--- config.mk ---
export PLATFORM = ihp-sg13g2
export DESIGN_NAME = cmp_serial_multibit
export DESIGN_NICKNAME = d
export VERILOG_FILES = /design/src/rtl/cmp_serial_multibit.sv
export SDC_FILE = /design/constraint.sdc
export NUM_CORES = 1
export LEC_CHECK = 0
export ABC_AREA = 1
export BUFFER_PORTS_ARGS = -buffer_cell sg13g2_buf_2
export CORE_UTILIZATION = 45
export CTS_BUF_LIST = sg13g2_buf_8
export DETAILED_ROUTE_END_ITERATION = 7
export GPL_TIMING_DRIVEN = 1
export PLACE_DENSITY_LB_ADDON = 0.05
export SLEW_MARGIN = 15
export SYNTH_ARGS = -nofsm -noshare
export SYNTH_HDL_FRONTEND = slang
export SYNTH_SLANG_ARGS = --single-unit
export TNS_END_PERCENT = 30
--- constraint.sdc ---
create_clock -name clk -period 2.45 [get_ports clk]
set_clock_uncertainty 0.05 [all_clocks]
set_input_delay 0.1225 -clock clk [delete_from_list [all_inputs] [get_ports clk]]
set_output_delay 0.1225 -clock clk [all_outputs]
set_load 0.05 [all_outputs]
--- src/rtl/cmp_serial_multibit.sv ---
// Sequential magnitude comparator: walks two WIDTH-bit operands MSB-first, CHUNK bits per
// clock, stopping at the first differing chunk; start/busy/done handshake.
//
// state | meaning
// IDLE  | waiting for start; outcome registers hold the last result
// SCAN  | comparing one chunk pair per clock, MSB chunk first
module cmp_serial_multibit #(
    parameter int WIDTH = 16,
    parameter int CHUNK = 4
) (
    input  logic             clk,
    input  logic             rst_n,
    input  logic             start,
    input  logic [WIDTH-1:0] a,
    input  logic [WIDTH-1:0] b,
    input  logic [2:0]       mode,
    input  logic             signed_en,
    output logic             busy,
    output logic             done,
    output logic             result,
    output logic             gt,
    output logic             eq,
    output logic             lt
);

    localparam int N  = WIDTH / CHUNK;
    localparam int IW = (N > 1) ? $clog2(N) : 1;
    localparam logic [IW-1:0] LAST = IW'(N - 1);

    localparam logic [2:0] MODE_GE = 3'd0;
    localparam logic [2:0] MODE_GT = 3'd1;
    localparam logic [2:0] MODE_LT = 3'd2;
    localparam logic [2:0] MODE_LE = 3'd3;
    localparam logic [2:0] MODE_EQ = 3'd4;
    localparam logic [2:0] MODE_NE = 3'd5;

    typedef enum logic {
        IDLE = 1'b0,
        SCAN = 1'b1
    } state_t;

    state_t           state, state_nxt;
    logic [WIDTH-1:0] a_q, b_q;
    logic [2:0]       mode_q;
    logic             signed_q;
    logic [IW-1:0]    idx;

    logic [CHUNK-1:0] ca, cb;
    logic             chunk_gt, chunk_lt, chunk_ne, last, finish, res_nxt;

    // Operands shift left each step, so the chunk under test is always the top CHUNK bits.
    always_comb begin
        ca = a_q[WIDTH-1 -: CHUNK];
        cb = b_q[WIDTH-1 -: CHUNK];
        if (signed_q && (idx == '0)) begin
            ca[CHUNK-1] = ~ca[CHUNK-1];
            cb[CHUNK-1] = ~cb[CHUNK-1];
        end
        chunk_gt = (ca > cb);
        chunk_lt = (ca < cb);
        chunk_ne = (ca != cb);
        last     = (idx == LAST);
        finish   = chunk_ne || last;
    end

    always_comb begin
        res_nxt = 1'b0;
        case (mode_q)
            MODE_GE: res_nxt = !chunk_lt;
            MODE_GT: res_nxt = chunk_gt;
            MODE_LT: res_nxt = chunk_lt;
            MODE_LE: res_nxt = !chunk_gt;
            MODE_EQ: res_nxt = !chunk_ne;
            MODE_NE: res_nxt = chunk_ne;
            default: res_nxt = 1'b0;
        endcase
    end

    always_ff @(posedge clk or negedge rst_n) begin
        if (!rst_n) state <= IDLE;
        else        state <= state_nxt;
    end

    always_comb begin
        state_nxt = state;
        case (state)
            IDLE:    if (start)  state_nxt = SCAN;
            SCAN:    if (finish) state_nxt = IDLE;
            default: state_nxt = IDLE;
        endcase
    end

    always_comb begin
        busy = (state == SCAN);
    end

    always_ff @(posedge clk or negedge rst_n) begin
        if (!rst_n) begin
            a_q      <= '0;
            b_q      <= '0;
            mode_q   <= '0;
            signed_q <= 1'b0;
            idx      <= '0;
            done     <= 1'b0;
            result   <= 1'b0;
            gt       <= 1'b0;
            eq       <= 1'b0;
            lt       <= 1'b0;
        end else begin
            done <= 1'b0;
            if (state == IDLE) begin
                if (start) begin
                    a_q      <= a;
                    b_q      <= b;
                    mode_q   <= mode;
                    signed_q <= signed_en;
                    idx      <= '0;
                end
            end else if (finish) begin
                done   <= 1'b1;
                result <= res_nxt;
                gt     <= chunk_gt;
                eq     <= !chunk_ne;
                lt     <= chunk_lt;
            end else begin
                idx <= idx + IW'(1);
                a_q <= a_q << CHUNK;
                b_q <= b_q << CHUNK;
            end
        end
    end

endmodule
# --- Word-level counts from Yosys, hierarchy flattened ---
# Index checks and enable logic that the tools add are counted.
classes:
  n_eq_ne: 8
  reduce_logical: 11
  order_cmp: 2
  add_sub_neg: 1
  n_bitwise: 3
  muxes: 17
op_table:
  columns: ["op", "n"]
  rows:
  - ["$mux 16", 6]
  - ["$eq 3x2->1 const B", 2]
  - ["$eq 3x3->1 const B", 2]
  - ["$mux 1", 6]
  - ["$mux 2", 3]
  - ["$pmux 1 s6", 1]
  - ["$reduce_and 2->1", 3]
  - ["$gt 4x4->1", 1]
  - ["$lt 4x4->1", 1]
  - ["$ne 4x4->1", 1]
  - ["$eq 3x1->1 const B", 1]
  - ["$logic_not 1->1", 3]
  - ["$logic_not 3->1", 1]
  - ["$not 1->1", 3]
  - ["$add 2x1->2 const B", 1]
  - ["$eq 2x2->1 const B", 1]
  - ["$logic_not 2->1", 1]
  - ["$ne 2x2->1 const B", 1]
  - ["$pmux 1 s2", 1]
  - ["$reduce_bool 2->1", 1]
  - ["$logic_and 1x1->1", 1]
  - ["$logic_or 1x1->1", 1]
word_totals:
  input_bits: 39
  elab_cells: 53
  regBits: 44
  out_inout_bits: 6

# --- Depth between registers and ports, before layout ---
logic_depth:
  ltp_word: 7
  mapped_depth: 14
  ltp_nobuf: 13

# --- Worst setup path before layout ---
# No wires, ideal clock.
synth_path:
  path_type: "reg-to-reg"
  startpoint: "reg idx[0]"
  endpoint: "reg a_q[10]"
  n_path_buf: 1
  period_less_slack_ns: 1.351
  stages_incl_launch_ff: 15
  required_time_ns: 2.272
  slack_ns: 1.099
  setup_time_ns: 0.128
  t_arrival_ns: 1.173
  path_cell_list: "dfrbpq_1 > nor2_2 > nand2_2 > nand2_1 > nand2_1 > nand2_1 > nand2_1 > nor2_2 > nand2_2 > a21oi_2 > nand2_1 > nand2_2 > buf_2 > nand2_1 > o21ai_1"
synth_via:
  elab_chain_cells: 7
  word_cells_on_any_way: 9
  cone_classes: "eq/ne: 3; mux: 2; reduce/logical: 4"
synth_lines:
  columns: ["element", "line_no", "source"]
  rows:
  - ["start, declared", "46", "logic [IW-1:0] idx;"]
  - ["start signal, assigned", "126", "idx <= idx + IW'(1);"]
  - ["$logic_not 2->1", "55", "if (signed_q && (idx == '0)) begin"]
  - ["$logic_and 1x1->1", "55", null]
  - ["$mux 1", "55", null]
  - ["$ne 4x4->1", "61", "chunk_ne = (ca != cb);"]
  - ["$logic_or 1x1->1 (*)", "63", "finish = chunk_ne || last;"]
  - ["$ne 2x2->1 (no source line) (*)", null, null]
  - ["$reduce_and 2->1 (no source line) (*)", null, null]
  - ["end signal, assigned", "127", "a_q <= a_q << CHUNK;"]
  - ["end, declared", "43", "logic [WIDTH-1:0] a_q, b_q;"]
# Every way passes the cells marked *; elsewhere a longest branch is shown, timed or not.
# A chain may end at the register's enable or synchronous reset.

# --- Worst setup path in the final report ---
layout_path:
  startpoint: "reg idx[0]"
  endpoint: "reg a_q[14]"
# The elaborated chain is that of the path after synthesis.

==> impl_metrics.py <==
metrics = {
    "outcome": {
        "status": "completed",
    },
    "timing": {
        "tns_ns": 0,
        "tightest_slew_ns": 0.2748,
        "timing.fmax_ghz": 0.5714,
        "rsz0062_at_grt": "no",
        "slew-limit-headroom_pct": 89.04,
        "setup_viol": 0,
        "finalCritPeriodShare_pct": 71.43,
        "fin_crit_ns": 1.750,
        "final.setup.worst_slack_ns": 0.6999,
        "drv_fanout": 0,
        "drv_slew": 0,
        "hold_viol": 0,
    },
    "floorplan": {
        "start_util_pct": 47.15,
        "well_tap_count": 0,
        "die_height_um": 129.6,
        "core_um2": 8535,
        "dieArea_um2": 16790,
        "num_rows": 24,
        "top_level_ports": 45,
        "die_w_um": 129.6,
    },
    "min_path": {
        "hold_class": "in2reg",
    },
    "cts": {
        "cts_inserted_buffers": 9,
        "cts_setup_buffers": 0,
        "tritoncts": "built",
        "h-tree-depth": 3,
        "postCtsHoldBufs": 0,
        "cts_resized": 0,
        "clock-sinks": 44,
        "cts_max_path_buffers": 2,
        "root_buffer": "buf_8",
        "path_clk_slew_ns": 0.03,
        "insertion_delay_ns": 0.17,
    },
    "setup_path": {
        "path_class": "reg2reg",
        "endpoint_kind": "flip-flop",
        "cp.arrival_ns": 1.74,
        "cp_max_fo": 8,
        "worstPathRequired_ns": 2.44,
        "start_kind": "flip-flop",
    },
    "synthesis": {
        "synth_nets": 314,
        "ys_ff_latch": 44,
        "netlist_instances": 275,
        "synth_warnings": 1,
        "avgSynthCellArea_um2": 14.63,
        "syn-cell-area_um2": 4024,
        "yosys.cell_types.count": 20,
        "synth.yosys.seq_area_share_pct": 53.56,
    },
    "global_routing": {
        "antenna_found_initial": 0,
        "overflow": 0,
        "grt_usage_pct": 6.125,
        "grt_start_max_net_pins": 9,
        "grt_pass1_wl_um": 11330,
        "grt_pass1_vias": 1966,
    },
    "layout": {
        "drive_gt1_share_pct": 17.44,
        "mostFrequentLayoutCells": "nand2_1 (51), dfrbpq_1 (44), buf_2 (44)",
        "utilization_pct": 55.06,
        "diodes": 0,
        "final_common_cell": "nand2_1",
        "fin_nets": 381,
        "synthToLayoutAreaGrowth_pct": 16.77,
    },
    "drt": {
        "ant_nets": 0,
        "vias_per_cell": 5.387,
        "drc": 0,
        "firstDrtPassIters": 4,
        "initialDrtViolationCount": 74,
        "wire_per_inst_um": 19.92,
        "wl_um": 6851,
        "dr_total_vias": 1853,
    },
    "job": {
        "cap_violations": 0,
    },
    "placement": {
        "dp_slack_ns": 0.7034,
        "dp_hpwl_um": 5405,
        "gp_congestion": 0.4795,
        "io_buffer_count": 44,
    },
    "power": {
        "power_density_nw_per_um2": 625.1,
        "peakVddDrop_v": 0.003162,
        "cellLeakagePower_uw": 0.2564,
    },
}
[cell type report]
cell class | count | area [µm²]
fillers | 514 | 3836
flip-flops and latches | 44 | 2156
multi-input cells | 182 | 1535
repair buffers | 68 | 573.4
clock buffers | 9 | 212.3
inverters | 37 | 201.4
clock inverters | 4 | 21.77
[metrics by stage]
| step | hold WS (ns) | area (µm²) | power [µW] | instances |
|---|---|---|---|---|
| after CTS | 0.06152 | 4699 | 2962 | 344 |
| after global routing | 0.06512 | 4699 | 3146 | 344 |
| final | 0.07184 | 4699 | 2937 | 344 |
| after floorplan | 0.1695 | 4024 | 2271 | 275 |
| after detailed placement | 0.2394 | 4465 | 2492 | 331 |
| after global placement | 0.2375 | 4465 | 2484 | 331 |
[path summary, 6_finish.rpt]
check | start | to | slack (ns) | cells past startpoint
worst max-delay path | idx[0] | a_q[14] | 0.70 | 15
max in group asynchronous | rst_n | b_q[4] | 1.53 | 4
min in group asynchronous | rst_n | mode_q[1] | 0.10 | 1
worst min-delay path | a[1] | a_q[1] | 0.07 | 3
worst max register to register | idx[0] | a_q[14] | 0.70 | 15
worst min register to register | a_q[6] | a_q[6] | 0.25 | 2
[worst max-delay path, cell delays in order, from the launching register on]
cell and delay, ns:
dfrbpq_1 0.22, nor2_2 0.11, nand2_2 0.09, nand2_1 0.05
nand2_1 0.06, nand2_1 0.06, nand2_1 0.06, nor2_2 0.08
nand2_2 0.09, a21oi_2 0.11, nand2_1 0.08, nand2_2 0.07
buf_1 0.17, buf_1 0.19, nand2_1 0.08, o21ai_1 0.04
[flip-flops by register name, summed over array words and instances, names as in the netlist]
signal,cells
result,1
idx,2
a_q,16
signed_q,1
gt,1
mode_q,3
eq,1
b_q,16
lt,1
done,1
busy,1
[power breakdown]
| part | total, µW | switching, µW | internal, µW |
|---|---|---|---|
| Sequential | 1530 | 86.7 | 1450 |
| Clock | 460 | 185 | 275 |
| Combinational | 945 | 610 | 334 |
[cell usage after synthesis (all sizes together)]
library cell,number,area (µm²)
inv,37,201.4
xnor2,1,14.52
nor2b,3,27.22
nor3,1,9.072
nand3,9,81.65
buf,12,132.5
nand2,54,402.8
a21oi,35,323.0
nor2,41,304.8
dfrbpq,44,2156
nand2b,1,14.52
o21ai,34,308.4
mux2,2,36.29
a21o,1,12.70
[cell families (layout without fill, tap and decap cells)]
group	after synthesis	count (layout)	share of synthesized area, %
buf+inv	49	118	8.296
flops	44	44	53.56
mux	2	2	0.9017
simple gates	109	109	20.87
xor+xnor	1	1	0.3607
compound gates	70	70	16.01
[routing by layer]
metal   part of all wire (%)  vias up  wire length (µm)  track usage, %
Metal1                     -     1043                 -               -
Metal2                    56      791              3823           15.56
Metal3                    43       19              2967           9.635
Metal4                  0.88        0                60               0
Metal5                     0        -                 0               0
Note: power is estimated with default switching activity, not from simulation.
